<file path="config.mk">
export PLATFORM = ihp-sg13g2
export DESIGN_NAME = cacheline_burst_adaptor_flat
export DESIGN_NICKNAME = d
export VERILOG_FILES = /design/src/rtl/cacheline_burst_adaptor_if.sv /design/src/rtl/cacheline_burst_adaptor.sv /design/src/flat_wrapper.sv
export SDC_FILE = /design/constraint.sdc
export NUM_CORES = 1
export LEC_CHECK = 0
export ABC_CLOCK_PERIOD_IN_PS = 1150
export BUFFER_PORTS_ARGS = -buffer_cell sg13g2_buf_2
export CORE_ASPECT_RATIO = 1.5
export CORE_UTILIZATION = 40
export DETAILED_ROUTE_END_ITERATION = 8
export PLACE_DENSITY = 0.66
export SYNTH_ARGS = -nofsm -noshare
export SYNTH_HDL_FRONTEND = slang
export SYNTH_SLANG_ARGS = --single-unit
</file>
<file path="constraint.sdc">
create_clock -name clk -period 1.15 [get_ports clk]
set_input_delay 0.23 -clock clk [delete_from_list [all_inputs] [get_ports clk]]
set_output_delay 0.23 -clock clk [all_outputs]
set_load 0.01 [all_outputs]
</file>
<file path="src/rtl/cacheline_burst_adaptor_if.sv">
// Bus bundle between the L2 cache (line side) and physical memory (burst side)
// for the cacheline burst adaptor.
interface cacheline_burst_adaptor_if #(
  parameter int LINE_WIDTH  = 256,
  parameter int BURST_WIDTH = 64,
  parameter int ADDR_WIDTH  = 32
);
  // Handshake: read_i/write_i are level requests held until resp_o pulses for
  // one cycle. read_o/write_o stay high for the whole burst; each cycle with
  // resp_i high moves exactly one beat, and gaps in resp_i simply stall.
  logic [LINE_WIDTH-1:0]  line_i;
  logic [LINE_WIDTH-1:0]  line_o;
  logic [ADDR_WIDTH-1:0]  address_i;
  logic                   read_i;
  logic                   write_i;
  logic                   resp_o;
  logic [BURST_WIDTH-1:0] burst_i;
  logic [BURST_WIDTH-1:0] burst_o;
  logic [ADDR_WIDTH-1:0]  address_o;
  logic                   read_o;
  logic                   write_o;
  logic                   resp_i;

  modport master (
    output line_i, address_i, read_i, write_i, burst_i, resp_i,
    input  line_o, resp_o, burst_o, address_o, read_o, write_o
  );

  modport slave (
    input  line_i, address_i, read_i, write_i, burst_i, resp_i,
    output line_o, resp_o, burst_o, address_o, read_o, write_o
  );
endinterface

</file>
<file path="src/rtl/cacheline_burst_adaptor.sv">
// Splits one L2 line read/write into a BEATS-long burst on the memory bus and
// reassembles returning read beats into a line. One transaction at a time.
module cacheline_burst_adaptor #(
  parameter int LINE_WIDTH  = 256,
  parameter int BURST_WIDTH = 64,
  parameter int ADDR_WIDTH  = 32
) (
  input  logic                    clk,
  input  logic                    rst,
  cacheline_burst_adaptor_if.slave bus,
  output logic [1:0]              dbg_state
);
  localparam int BEATS  = LINE_WIDTH / BURST_WIDTH;
  localparam int CNT_W  = (BEATS > 1) ? $clog2(BEATS) : 1;
  localparam int OFFSET = $clog2(LINE_WIDTH / 8);
  localparam logic [CNT_W-1:0] LAST_BEAT = CNT_W'(BEATS - 1);

  typedef enum logic [1:0] {
    IDLE  = 2'd0,
    READ  = 2'd1,
    WRITE = 2'd2,
    DONE  = 2'd3
  } state_t;

  state_t                 state;
  logic [CNT_W-1:0]       beat_cnt;
  logic [CNT_W-1:0]       next_cnt;
  logic [BURST_WIDTH-1:0] beat_buf [BEATS];
  logic [BURST_WIDTH-1:0] line_beats [BEATS];
  logic [LINE_WIDTH-1:0]  assembled;

  assign dbg_state = state;
  assign next_cnt  = beat_cnt + 1'b1;

  // The final read beat is merged combinationally so line_o is valid in DONE.
  always_comb begin
    assembled = '0;
    for (int b = 0; b < BEATS; b++) begin
      line_beats[b] = bus.line_i[b*BURST_WIDTH +: BURST_WIDTH];
      assembled[b*BURST_WIDTH +: BURST_WIDTH] =
        (CNT_W'(b) == beat_cnt) ? bus.burst_i : beat_buf[b];
    end
  end

  always_ff @(posedge clk) begin
    if (rst) begin
      state         <= IDLE;
      beat_cnt      <= '0;
      bus.line_o    <= '0;
      bus.resp_o    <= 1'b0;
      bus.burst_o   <= '0;
      bus.address_o <= '0;
      bus.read_o    <= 1'b0;
      bus.write_o   <= 1'b0;
      for (int b = 0; b < BEATS; b++) beat_buf[b] <= '0;
    end else begin
      case (state)
        IDLE: begin
          if (bus.write_i || bus.read_i) begin
            bus.address_o <= {bus.address_i[ADDR_WIDTH-1:OFFSET], {OFFSET{1'b0}}};
            beat_cnt      <= '0;
          end
          // Write has priority when both requests are raised together.
          if (bus.write_i) begin
            state       <= WRITE;
            bus.write_o <= 1'b1;
            bus.burst_o <= line_beats[0];
            for (int b = 0; b < BEATS; b++) beat_buf[b] <= line_beats[b];
          end else if (bus.read_i) begin
            state      <= READ;
            bus.read_o <= 1'b1;
          end
        end
        READ: begin
          if (bus.resp_i) begin
            beat_buf[beat_cnt] <= bus.burst_i;
            beat_cnt           <= next_cnt;
            if (beat_cnt == LAST_BEAT) begin
              state      <= DONE;
              bus.read_o <= 1'b0;
              bus.resp_o <= 1'b1;
              bus.line_o <= assembled;
            end
          end
        end
        WRITE: begin
          if (bus.resp_i) begin
            beat_cnt <= next_cnt;
            if (beat_cnt == LAST_BEAT) begin
              state       <= DONE;
              bus.write_o <= 1'b0;
              bus.burst_o <= '0;
              bus.resp_o  <= 1'b1;
            end else begin
              bus.burst_o <= beat_buf[next_cnt];
            end
          end
        end
        DONE: begin
          bus.resp_o <= 1'b0;
          state      <= IDLE;
        end
        default: state <= IDLE;
      endcase
    end
  end
endmodule
</file>
<file path="src/flat_wrapper.sv">
// flat-port wrapper written by rule: the top's interface ports become plain ports
module cacheline_burst_adaptor_flat 
#(
  parameter int LINE_WIDTH  = 256,
  parameter int BURST_WIDTH = 64,
  parameter int ADDR_WIDTH  = 32
)
  (clk, rst, dbg_state, bus_line_i, bus_address_i, bus_read_i, bus_write_i, bus_burst_i, bus_resp_i, bus_line_o, bus_resp_o, bus_burst_o, bus_address_o, bus_read_o, bus_write_o);
  cacheline_burst_adaptor_if #(.LINE_WIDTH(LINE_WIDTH), .BURST_WIDTH(BURST_WIDTH), .ADDR_WIDTH(ADDR_WIDTH)) bus_i ();
  input  logic clk;
  input  logic rst;
  output logic [1:0] dbg_state;
  input wire logic [$bits(bus_i.line_i)-1:0] bus_line_i;
  input wire logic [$bits(bus_i.address_i)-1:0] bus_address_i;
  input wire logic [$bits(bus_i.read_i)-1:0] bus_read_i;
  input wire logic [$bits(bus_i.write_i)-1:0] bus_write_i;
  input wire logic [$bits(bus_i.burst_i)-1:0] bus_burst_i;
  input wire logic [$bits(bus_i.resp_i)-1:0] bus_resp_i;
  output wire logic [$bits(bus_i.line_o)-1:0] bus_line_o;
  output wire logic [$bits(bus_i.resp_o)-1:0] bus_resp_o;
  output wire logic [$bits(bus_i.burst_o)-1:0] bus_burst_o;
  output wire logic [$bits(bus_i.address_o)-1:0] bus_address_o;
  output wire logic [$bits(bus_i.read_o)-1:0] bus_read_o;
  output wire logic [$bits(bus_i.write_o)-1:0] bus_write_o;
  assign bus_i.line_i = bus_line_i;
  assign bus_i.address_i = bus_address_i;
  assign bus_i.read_i = bus_read_i;
  assign bus_i.write_i = bus_write_i;
  assign bus_i.burst_i = bus_burst_i;
  assign bus_i.resp_i = bus_resp_i;
  assign bus_line_o = bus_i.line_o;
  assign bus_resp_o = bus_i.resp_o;
  assign bus_burst_o = bus_i.burst_o;
  assign bus_address_o = bus_i.address_o;
  assign bus_read_o = bus_i.read_o;
  assign bus_write_o = bus_i.write_o;
  cacheline_burst_adaptor #(.LINE_WIDTH(LINE_WIDTH), .BURST_WIDTH(BURST_WIDTH), .ADDR_WIDTH(ADDR_WIDTH)) u_core (.clk(clk), .rst(rst), .bus(bus_i), .dbg_state(dbg_state));
endmodule
</file>
==> summary.txt, run 1 <==
Detailed routing
  • Routed WL: 159 mm
  • First-pass iteration count of the detailed router: 5
  • Routed vias: 26.5k
  • Drt via density: roughly 5.7
  • WL per Instance: 33.9 µm
  • Antenna-violating nets left: 0
  • Metal4 WL: ~7.4 mm
  • DR WL Metal3: 69.5 mm
  • Highest routed metal layer: Metal5
  • Metal2 Wirelength: around 82 mm
  • DRC Markers: 0
  • Initial drt markers: 1862

Finish
  • Cell area after layout: between 70000 and 80000 µm²
  • Fin nets: approximately 5k
  • Most frequent cells in the layout: buf_2 (787), tiehi (610), dfrbpq_1 (606)
  • Share of layout cells above drive strength 1: 0.299
  • Ant. Diodes: 0
  • Commonest non-fill, non-tap cell in the layout: buf_2
  • Area growth syn-to-layout: 44.5%

Die
  • DIE WIDTH: 334 µm
  • Tapcell Cnt: 0
  • Site Rows: 118
  • Initial core utilization: 0.403
  • Die area: 162000 µm²
  • Top-level port count: 714
  • Core area: 133000 µm²
  • Die Span Y: 484 µm

Power
  • Leakage power: 4200 nW
  • Pwr Density: 701 nW/µm²
  • Switch share: 0.175
  • Peak supply drop: 25400 µV
  • Gate power share: 0.094
  • P_int: 44.8 mW
  • NetSw: between 9 and 10 mW
  • Clk pwr share: 0.348
  • Register share of total power: 0.558

Worst setup path
  • Crit path capture type: flop
  • Crit path top cell by count: buf_8
  • Slowest stage delay, CP: 0.22 ns
  • CP top delay family: buffers and inverters
  • Crit. Startpoint: u_core.dbg_state[0]$_SDFFE_PP0P_
  • Crit path depth: 9
  • Setup CP Type: reg2reg
  • R2r endpoint: u_core.bus.burst_o[10]$_SDFFE_PP0P_
  • Worst setup endpoint: u_core.bus.burst_o[10]$_SDFFE_PP0P_
  • Critical Path RT: around 1.4 ns
  • Worst Reg2Reg Path Length in Cells: 9
  • CP max FO: 6
  • Worst path cell trace: buf_8 > buf_8 > nand2b_2 > buf_8 > buf_16 > buf_8 > a21oi_2 > o21ai_1 > a221oi_1
  • Crit path DAT: 1.46 ns
  • R2r setup slk: -0.10 ns
  • Worst Path Buf+Inv: 5
  • Slowest library cell on the worst path: dfrbpq_2
  • Worst reg2reg startpoint: u_core.dbg_state[0]$_SDFFE_PP0P_
  • Crit start category: flop

Place
  • Placed cell area: 65900 µm²
  • Port Buffers: 703
  • RD Place Congestion: 0.605
  • Post-DP HPWL: 125 mm

STA
  • Pins Over Slew Limit: 0
  • Period utilization: 1.09
  • Min Clock Period, post-route: around 1.3 ns
  • Final worst slack: -0.104 ns
  • Setup violators final: roughly 300
  • Clock Skew: 0.00925 ns
  • Fmax: 798 MHz
  • Slew margin rel.: 0.893
  • RSZ-0062 raised after global routing: true
  • Max-fanout violation count: 1
  • Setup TNS: -7.05 ns
  • Hold Vio Cnt, Final: 0
  • Hold_ws: between 0.07 and 0.08 ns
  • Slew @ Worst Pin: 0.268 ns

CTS
  • Clk sinks: 610
  • Clock buffer depth: 3
  • TritonCTS buffer count: between 90 and 100
  • Clk slew on worst S/H paths: 0.03 ns
  • Htree depth: 4
  • CTS Root Buffer Type: buf_16
  • CTS tree: built
  • Clk Latency, worst-skew pair: roughly 0.35 ns

Status
  • Failing checks: max-fanout violations, negative setup slack
  • Outcome: complete, but fails checks

Logic synthesis
  • Post-Synthesis Cell Area: 53700 µm²
  • Synth area leaders: dfrbpq_1 (56%), nand2_1 (5.7%), a22oi_1 (5.6%)
  • #FFs+latches synth: 610
  • Synth Flop Type: dfrbpq_1
  • Synth cell types: 29
  • Top-area cell type share of the netlist area: 0.557
  • Seq/Total Area, Yosys: 0.557
  • Syn. warnings: 1
  • Syn_area_per_cell: 18.0 µm²
  • Synth Instances: 2977
  • Top cell type by total area after synthesis: dfrbpq_1

Global routing
  • Global-route wire length before repair: 220 mm
  • Initial antenna violation count: 0
  • Vias in the first global route: roughly 27k
  • Largest net degree at the start of global routing: 17
  • Total GRT Usage: 0.122
  • Congestion Overflow GR: 0

Hold path
  • Min-Delay Path Class: in2reg

Job
  • Max-cap violations: 0
Yosys cell counts, types with 61 or more instances:
cell and instances:
inv_1 194, a21oi_1 216, a22oi_1 278, buf_4 61, nor2b_1 70, buf_1 112, o21ai_1 258, a221oi_1 66
nor2_1 90, and2_1 181, nand2b_1 69, dfrbpq_1 610, buf_8 96, a21o_1 183, nand2_1 421
registers in the layout (all words and copies together) (netlist names):
| name | flops |
|---|---|
| u_core.bus.resp_o | 1 |
| u_core.bus.write_o | 1 |
| bus_line_o | 192 |
| u_core.bus.burst_o | 64 |
| u_core.beat_cnt | 2 |
| u_core.bus.read_o | 1 |
| u_core.beat_buf | 256 |
| u_core.bus.line_o | 64 |
| u_core.bus.address_o | 27 |
| u_core.dbg_state | 2 |
metrics by stage:
stage          utilization  total power [mW]  worst slack, ns  cells
2_1_floorplan            -              32.7           0.0417   3590
3_3_place_gp         0.495              34.5           -0.254   4468
3_5_place_dp         0.495              34.5           -0.392   4472
4_1_cts              0.556              53.9          -0.0739   4652
5_1_grt              0.582              55.7           -0.160   4680
6_report             0.582              54.4           -0.104   4680
logic make-up (layout without fill, tap and decap cells):
group	count (synthesis)	in the layout	share of synthesized area
flip-flops	610	610	0.557
XOR/XNOR	1	1	0.000271
AO/OA/AOI/OAI	1002	1002	0.198
AND/OR/NAND/NOR	850	850	0.128
buffers and inverters	512	1602	0.117
other	2	615	0.000271
power groups by stage:
stage / registers (mW) / clock network [mW] / logic [mW]
floorplan: 30.4 / 0 / 2.26
global placement: 30.5 / 0 / 3.98
detailed placement: 30.5 / 0 / 4.02
CTS: 30.3 / 19.0 / 4.56
global route: 30.4 / 19.8 / 5.49
finish: 30.3 / 18.9 / 5.10
final cells by class:
class                      count  area [µm²]
fill                        6808       55600
multi-input combinational   1853       18300
sequential                   610       29900
clock buffer                  98        4450
tie                          615        4460
timing repair buffer        1310       19400
inverter                     194        1060
worst reg2reg max path: stages, from the launching register on:
cell and delay (ns):
dfrbpq_2 0.22, buf_8 0.10, buf_8 0.07, nand2b_2 0.15, buf_8 0.14, buf_16 0.09
buf_8 0.07, a21oi_2 0.07, o21ai_1 0.06, a221oi_1 0.14
timing repair:
item,in CTS,in global routing
endpoints found under the hold margin,36,1
endpoints found under the setup margin,598,595
hold buffers,36,1
setup buffers,50,33
gates resized for setup,281,353
pin swaps,121,263
metal layers:
| metal | track usage | up-vias |
|---|---|---|
| Metal2 | 0.300 | 12300 |
| Metal4 | 0.00472 | 6 |
| Metal3 | 0.193 | 826 |
| Metal1 | - | 13400 |
| Metal5 | 0 | - |
worst min path at each step:
stage	startpoint	to	slack [ns]	cells past startpoint
2_1_floorplan	u_core.beat_buf[3][0]$_DFFE_PP_	u_core.beat_buf[3][0]$_DFFE_PP_	0.26	2
6_report	bus_line_i[99]	u_core.beat_buf[1][35]$_DFFE_PP_	0.07	3
3_3_place_gp	u_core.beat_buf[3][28]$_DFFE_PP_	u_core.beat_buf[3][28]$_DFFE_PP_	0.27	2
3_5_place_dp	u_core.beat_buf[3][23]$_DFFE_PP_	u_core.beat_buf[3][23]$_DFFE_PP_	0.27	2
5_1_grt	bus_line_i[229]	u_core.beat_buf[3][37]$_DFFE_PP_	0.001	3
4_1_cts	bus_line_i[221]	u_core.beat_buf[3][29]$_DFFE_PP_	0.002	3
Note: power is estimated with default switching activity, not from simulation.
==> inputs of run 2 (changes only) <==
--- a/config.mk
+++ b/config.mk
@@ -10,7 +10,10 @@
 export CORE_ASPECT_RATIO = 1.5
 export CORE_UTILIZATION = 40
 export DETAILED_ROUTE_END_ITERATION = 8
+export GPL_TIMING_DRIVEN = 0
+export MAX_ROUTING_LAYER = Metal4
 export PLACE_DENSITY = 0.66
+export RECOVER_POWER = 25
 export SYNTH_ARGS = -nofsm -noshare
 export SYNTH_HDL_FRONTEND = slang
 export SYNTH_SLANG_ARGS = --single-unit
==> summary.txt, run 2 (synthesis gave the netlist of run 1 again) <==
Worst setup path
  • CP top delay family: buffers and inverters
  • Worst reg2reg startpoint: u_core.dbg_state[0]$_SDFFE_PP0P_
  • Worst Path Buf+Inv: 8
  • CP max FO: 5
  • Crit path capture type: flop
  • Critical Path RT: 1.38 ns
  • Crit path top cell by count: buf_16
  • Crit path DAT: 1.70 ns
  • Setup CP Type: reg2reg
  • Worst Reg2Reg Path Length in Cells: 12
  • Slowest stage delay, CP: 0.23 ns
  • R2r endpoint: bus_line_o[2]$_SDFFE_PP0P_
  • R2r setup slk: -0.32 ns
  • Slowest library cell on the worst path: dfrbpq_2
  • Worst path cell trace: and3_2 > a21oi_2 > buf_8 > buf_16 > buf_16 > buf_16 > buf_16 > buf_16 > buf_16 > buf_16 > and2_1 > a21o_1
  • Crit start category: flop

Global routing
  • Largest net degree at the start of global routing: 17
  • Vias in the first global route: 28.2k
  • Initial antenna violation count: 6
  • Congestion Overflow GR: 0
  • Total GRT Usage: 0.213
  • Global-route wire length before repair: 267 mm

Finish
  • Cell area after layout: 83600 µm²
  • Commonest non-fill, non-tap cell in the layout: buf_2
  • Max reg flops: 256
  • Layout Cells excl Fill: 4805
  • Area growth syn-to-layout: 55.7%
  • Register with the most flip-flops: u_core.beat_buf
  • Multi-input logic area: approximately 18000 µm²
  • FF/Latch Area: 29900 µm²
  • Fillers: 6376
  • Share of layout cells above drive strength 1: 0.281
  • Fin nets: 5159
  • Most frequent cells in the layout: buf_2 (625), tiehi (610), dfrbpq_1 (606)

Job
  • Max-cap violations: 0

CTS
  • Clk sinks: 610
  • CTS tree: built
  • Clk slew on worst S/H paths: roughly 0.030 ns
  • TritonCTS buffer count: 94
  • Htree depth: 4
  • Clk Latency, worst-skew pair: 0.35 ns
  • CTS Root Buffer Type: buf_16
  • Clock buffer depth: 3

Detailed routing
  • Antenna-violating nets left: 0
  • Routed vias: 29.0k
  • Initial drt markers: 2390
  • DRC Markers: 0
  • Metal4 WL: 14.4 mm
  • First-pass iteration count of the detailed router: 7
  • Routed WL: 200 mm
  • Drt via density: 6.05
  • DR WL Metal3: 83.6 mm
  • Metal2 Wirelength: 102 mm
  • WL per Instance: 41.6 µm

Status
  • Failing checks: max-fanout violations, negative setup slack
  • Outcome: complete, but fails checks

Hold path
  • Worst Hold End: u_core.beat_buf[1][53]$_DFFE_PP_
  • Worst Min Path Start: bus_line_i[117]
  • Min-Delay Path Class: in2reg
  • Worst Hold Depth: 3

STA
  • Slew margin rel.: 0.867
  • Min Clock Period, post-route: approximately 1.5 ns
  • Final worst slack: -0.323 ns
  • RSZ-0062 raised after global routing: true
  • Pins Over Slew Limit: 0
  • Fmax: 679 MHz
  • Max-fanout violation count: 1
  • Clock Skew: 0.00902 ns
  • Slew @ Worst Pin: 0.334 ns
  • Period utilization: 1.28
  • Hold Vio Cnt, Final: 0
  • Setup violators final: 589

Place
  • Port Buffers: between 600 and 700
  • Dpl ws: -1.93 ns
  • RD Place Congestion: 0.739
  • Placed cell area: roughly 66000 µm²
  • Post-DP HPWL: approximately 160 mm
  • Post-Place Cells: about 4.5k

Die
  • Tapcell Cnt: 0
  • Die Span Y: between 400 and 500 µm
  • Initial core utilization: 0.403
  • Core area: between 100000 and 150000 µm²
  • DIE WIDTH: 334 µm
  • Die area: 162000 µm²
  • Site Rows: 118
  • Top-level port count: 714

Power
  • Pwr Density: roughly 670 nW/µm²
  • Leakage power: 4010 nW
  • Peak supply drop: 23000 µV
[run 2: changes by cell type in the layout (fill, tap and decap cells not counted), moves of 9 or more]
cell     previous run  this run
a21oi_2           101        70
nand2_1           352       376
buf_16            243       383
buf_2             787       625
buf_8             140       151
nand2_2            70        46
buf_4              39        48
buf_1             162       282
a21oi_1           116       147
[run 2: per-layer routing]
metal,up-vias,GRT usage,share of wire
Metal5,-,-,0
Metal4,0,0.00719,0.072
Metal3,1450,0.231,0.42
Metal2,13900,0.396,0.51
Metal1,13700,-,-
[run 2: through the flow]
step	power (mW)	hold WS (ns)	util	TNS (ns)
finish	56.1	0.0618	0.627	-117.10
floorplan	32.7	0.261	-	0
global route	57.3	0.000418	0.627	-160.84
detailed placement	34.8	0.274	0.493	-722.09
CTS	55.4	0.000127	0.598	-126.91
global placement	34.4	0.270	0.480	-114.59
[run 2: worst min-delay path, cell delays in order]
cell and delay (ns):
buf_2 0.07, nand2_2 0.03, nand2_1 0.04
[run 2: power by group]
part / internal (mW) / switching [mW] / total [mW]
registers: 29.9 / 0.372 / 30.3
logic: 3.50 / 3.15 / 6.65
clock network: 12.4 / 6.82 / 19.2
total: 45.8 / 10.3 / 56.1
[run 2: layout make-up]
type / instances / area share
clock buffer: 98 / 0.0532
tie: 615 / 0.0534
antenna: 1 / 0.0000651
timing repair buffer: 1146 / 0.229
inverter: 194 / 0.0126
multi-input combinational: 1853 / 0.216
sequential: 610 / 0.358
buffer: 288 / 0.0775
[run 2: how the worst max path moves through the flow]
| stage | cells after the start | endpoint | slack, ns | start |
|---|---|---|---|---|
| after floorplan | 9 | bus_line_o[24]$_SDFFE_PP0P_ | 0.04 | bus_resp_i |
| after global placement | 8 | u_core.beat_buf[0][44]$_DFFE_PP_ | -0.36 | u_core.dbg_state[0]$_SDFFE_PP0P_ |
| after detailed placement | 12 | bus_line_o[16]$_SDFFE_PP0P_ | -1.93 | rst |
| after CTS | 10 | u_core.beat_buf[0][44]$_DFFE_PP_ | -0.36 | u_core.dbg_state[0]$_SDFFE_PP0P_ |
| after global routing | 11 | u_core.beat_buf[0][50]$_DFFE_PP_ | -0.41 | u_core.dbg_state[0]$_SDFFE_PP0P_ |
| final | 12 | bus_line_o[2]$_SDFFE_PP0P_ | -0.32 | u_core.dbg_state[0]$_SDFFE_PP0P_ |
[run 2: timing repair]
item / CTS / global route
hold endpoints to repair: 30 / 13
hold buffers: 30 / 13
gates resized for setup: 872 / 352
setup buffers: 133 / 105
pin swaps: 311 / 187
setup endpoints to repair: 610 / 604
gates cloned: 0 / 0
==> inputs of run 3 (changes only) <==
--- a/config.mk
+++ b/config.mk
@@ -5,14 +5,14 @@
 export SDC_FILE = /design/constraint.sdc
 export NUM_CORES = 1
 export LEC_CHECK = 0
+export ABC_AREA = 1
 export ABC_CLOCK_PERIOD_IN_PS = 1150
 export BUFFER_PORTS_ARGS = -buffer_cell sg13g2_buf_2
-export CORE_ASPECT_RATIO = 1.5
 export CORE_UTILIZATION = 40
 export DETAILED_ROUTE_END_ITERATION = 8
 export GPL_TIMING_DRIVEN = 0
 export MAX_ROUTING_LAYER = Metal4
-export PLACE_DENSITY = 0.66
+export PLACE_DENSITY = 0.65
 export RECOVER_POWER = 25
 export SYNTH_ARGS = -nofsm -noshare
 export SYNTH_HDL_FRONTEND = slang
==> summary.txt, run 3 <==
Detailed routing
  • Antenna-violating nets left: 0
  • First-pass iteration count of the detailed router: 5
  • WL per Instance: between 40 and 50 µm
  • Routed WL: 238 mm
  • Initial drt markers: 2878
  • Drt via density: 6.18
  • Routed vias: 33.5k
  • DRC Markers: 0

CTS
  • CTS tree: built
  • Clk Latency, worst-skew pair: 0.35 ns
  • Clk sinks: 610
  • CTS Root Buffer Type: buf_16
  • Htree depth: 4
  • Clock buffer depth: 3
  • Clk slew on worst S/H paths: 0.03 ns
  • TritonCTS buffer count: 94

Logic synthesis
  • Syn. warnings: 1
  • Synth area leaders: dfrbpq_1 (50%), nand2_1 (5.7%), a21oi_1 (5.4%)
  • Top cell type by total area after synthesis: dfrbpq_1
  • Top cells by count, synth: dfrbpq_1 (610), nand2_1 (467), a21oi_1 (356)
  • Seq/Total Area, Yosys: 0.503
  • Post-Synthesis Cell Area: 59500 µm²
  • Cell with the most instances after synthesis: dfrbpq_1
  • Syn_area_per_cell: roughly 17 µm²
  • Synth Instances: 3520
  • #FFs+latches synth: 610
  • Synth Flop Type: dfrbpq_1
  • Synth cell types: 28
  • Top-area cell type share of the netlist area: 0.503

Die
  • Site Rows: roughly 100
  • Initial core utilization: 0.405
  • Die area: ~180000 µm²
  • Tapcell Cnt: 0
  • Core area: 147000 µm²
  • Die Span Y: 421 µm
  • Top-level port count: 714
  • DIE WIDTH: 421 µm

Worst setup path
  • CP max FO: 8
  • Worst reg2reg startpoint: u_core.dbg_state[0]$_SDFFE_PP0P_
  • R2r endpoint: u_core.beat_buf[0][1]$_DFFE_PP_
  • Crit path DAT: 1.64 ns
  • Crit path capture type: flop
  • Worst Reg2Reg Path Length in Cells: 12
  • Setup CP Type: reg2reg
  • Crit start category: flop
  • Critical Path RT: about 1.4 ns
  • R2r setup slk: -0.27 ns

Finish
  • Commonest non-fill, non-tap cell in the layout: buf_2
  • Layout Cells excl Fill: approximately 5.4k
  • Cell area after layout: between 90000 and 100000 µm²
  • Max reg flops: ~260
  • Register with the most flip-flops: u_core.beat_buf
  • Fin nets: 5776
  • Share of layout cells above drive strength 1: 0.455
  • Area growth syn-to-layout: 58.8%
  • Util after Layout: 0.643
  • Most frequent cells in the layout: buf_2 (730), tiehi (610), dfrbpq_1 (606)

Power
  • Pwr Density: 812 nW/µm²
  • Leakage power: roughly 4300 nW
  • Final Total Pwr: between 70 and 80 mW
  • Peak supply drop: around 25000 µV

STA
  • Clock Skew: around 0.0096 ns
  • Pins Over Slew Limit: 0
  • Fmax: between 700 and 800 MHz
  • Setup violators final: 605
  • Period utilization: 1.24
  • Slew margin rel.: 0.859
  • Max-fanout violation count: 2
  • RSZ-0062 raised after global routing: true
  • Final worst slack: -0.271 ns
  • Min Clock Period, post-route: 1.42 ns
  • Hold Vio Cnt, Final: 0
  • Slew @ Worst Pin: roughly 0.35 ns

Global routing
  • Total GRT Usage: 0.226
  • Initial antenna violation count: 0
  • Vias in the first global route: between 30k and 40k
  • Congestion Overflow GR: 0
  • Global-route wire length before repair: between 300 and 400 mm
  • Largest net degree at the start of global routing: 17

Hold path
  • Worst Hold Depth: 2
  • Min-Delay Path Class: in2reg
  • Worst Min Path Start: rst
  • Worst Hold End: u_core.beat_cnt[1]$_SDFFE_PP0P_

Job
  • Max-cap violations: 0

Status
  • Failing checks: max-fanout violations, negative setup slack
  • Outcome: complete, but fails checks

Place
  • Post-Place Cells: 5073
  • Placed cell area: between 70000 and 80000 µm²
  • Port Buffers: 637
  • Post-DP HPWL: 185 mm
  • RD Place Congestion: 0.732
==> run 3: critical path, stage by stage, from the launching register on <==
cell	delay (ns)
dfrbpq_2	0.24
inv_8	0.04
nor2_2	0.12
buf_1	0.12
nand4_1	0.12
buf_2	0.12
buf_8	0.08
buf_16	0.09
buf_16	0.09
buf_16	0.08
buf_16	0.08
nand3_1	0.05
nand2_1	0.07
==> run 3: how the worst max path moves through the flow <==
stage                                startpoint                                   to
2_1_floorplan  u_core.dbg_state[0]$_SDFFE_PP0P_      u_core.beat_buf[2][3]$_DFFE_PP_
3_3_place_gp                                rst         bus_line_o[216]$_SDFFE_PP0P_
3_5_place_dp    u_core.beat_cnt[0]$_SDFFE_PP0P_     u_core.beat_buf[1][46]$_DFFE_PP_
4_1_cts         u_core.beat_cnt[0]$_SDFFE_PP0P_     u_core.beat_buf[1][43]$_DFFE_PP_
5_1_grt        u_core.dbg_state[0]$_SDFFE_PP0P_  u_core.bus.line_o[121]$_SDFFE_PP0P_
6_report       u_core.dbg_state[0]$_SDFFE_PP0P_      u_core.beat_buf[0][1]$_DFFE_PP_
==> run 3: cell type report <==
cell class                      instances  area, µm²
Antenna cell                            1       5.44
Buffer                                344       7680
Clock buffer                           98       4450
Fill cell                            6899      52500
Inverter                              103        608
Multi-Input combinational cell       2417      25700
Sequential cell                       610      29900
Tie cell                              615       4460
Timing Repair Buffer                 1234      21600
==> run 3: what timing repair did <==
item | 4_1_cts | 5_1_grt
hold buffers | 8 | 0
hold endpoints to repair | 8 | 0
pin swaps | 156 | 271
gates cloned | 0 | 0
setup buffers | 156 | 151
setup endpoints to repair | 606 | 603
gates resized for setup | 1331 | 566
==> run 3: logic make-up after synthesis <==
family,after synthesis,synth area share
simple gates,1530,0.238
buf+inv,491,0.105
other cells,2,0.000244
xor+xnor,1,0.000244
compound gates,886,0.154
flops,610,0.503
==> run 3: layer usage <==
layer | wire length [µm] | vias up | GRT usage
Metal4 | 17200 | 0 | 0.0155
Metal3 | 108000 | 1668 | 0.274
Metal5 | 0 | - | -
Metal1 | - | 15500 | -
Metal2 | 113000 | 16300 | 0.376
==> run 3: metrics by stage <==
| stage | TNS (ns) | worst slack [ns] | hold WS [ns] |
|---|---|---|---|
| 6_report | -101.72 | -0.271 | 0.0700 |
| 2_1_floorplan | 0 | 0.0240 | 0.271 |
| 4_1_cts | -78.12 | -0.261 | 0.00134 |
| 3_5_place_dp | -690.37 | -1.70 | 0.278 |
| 3_3_place_gp | -156.55 | -0.668 | 0.276 |
| 5_1_grt | -132.01 | -0.337 | 0.0154 |
==> run 3: power breakdown <==
group | switching (mW) | total (mW) | internal [mW]
Sequential | 1.53 | 34.4 | 32.9
Clock | 7.04 | 19.4 | 12.4
Combinational | 10.8 | 22.8 | 12.0
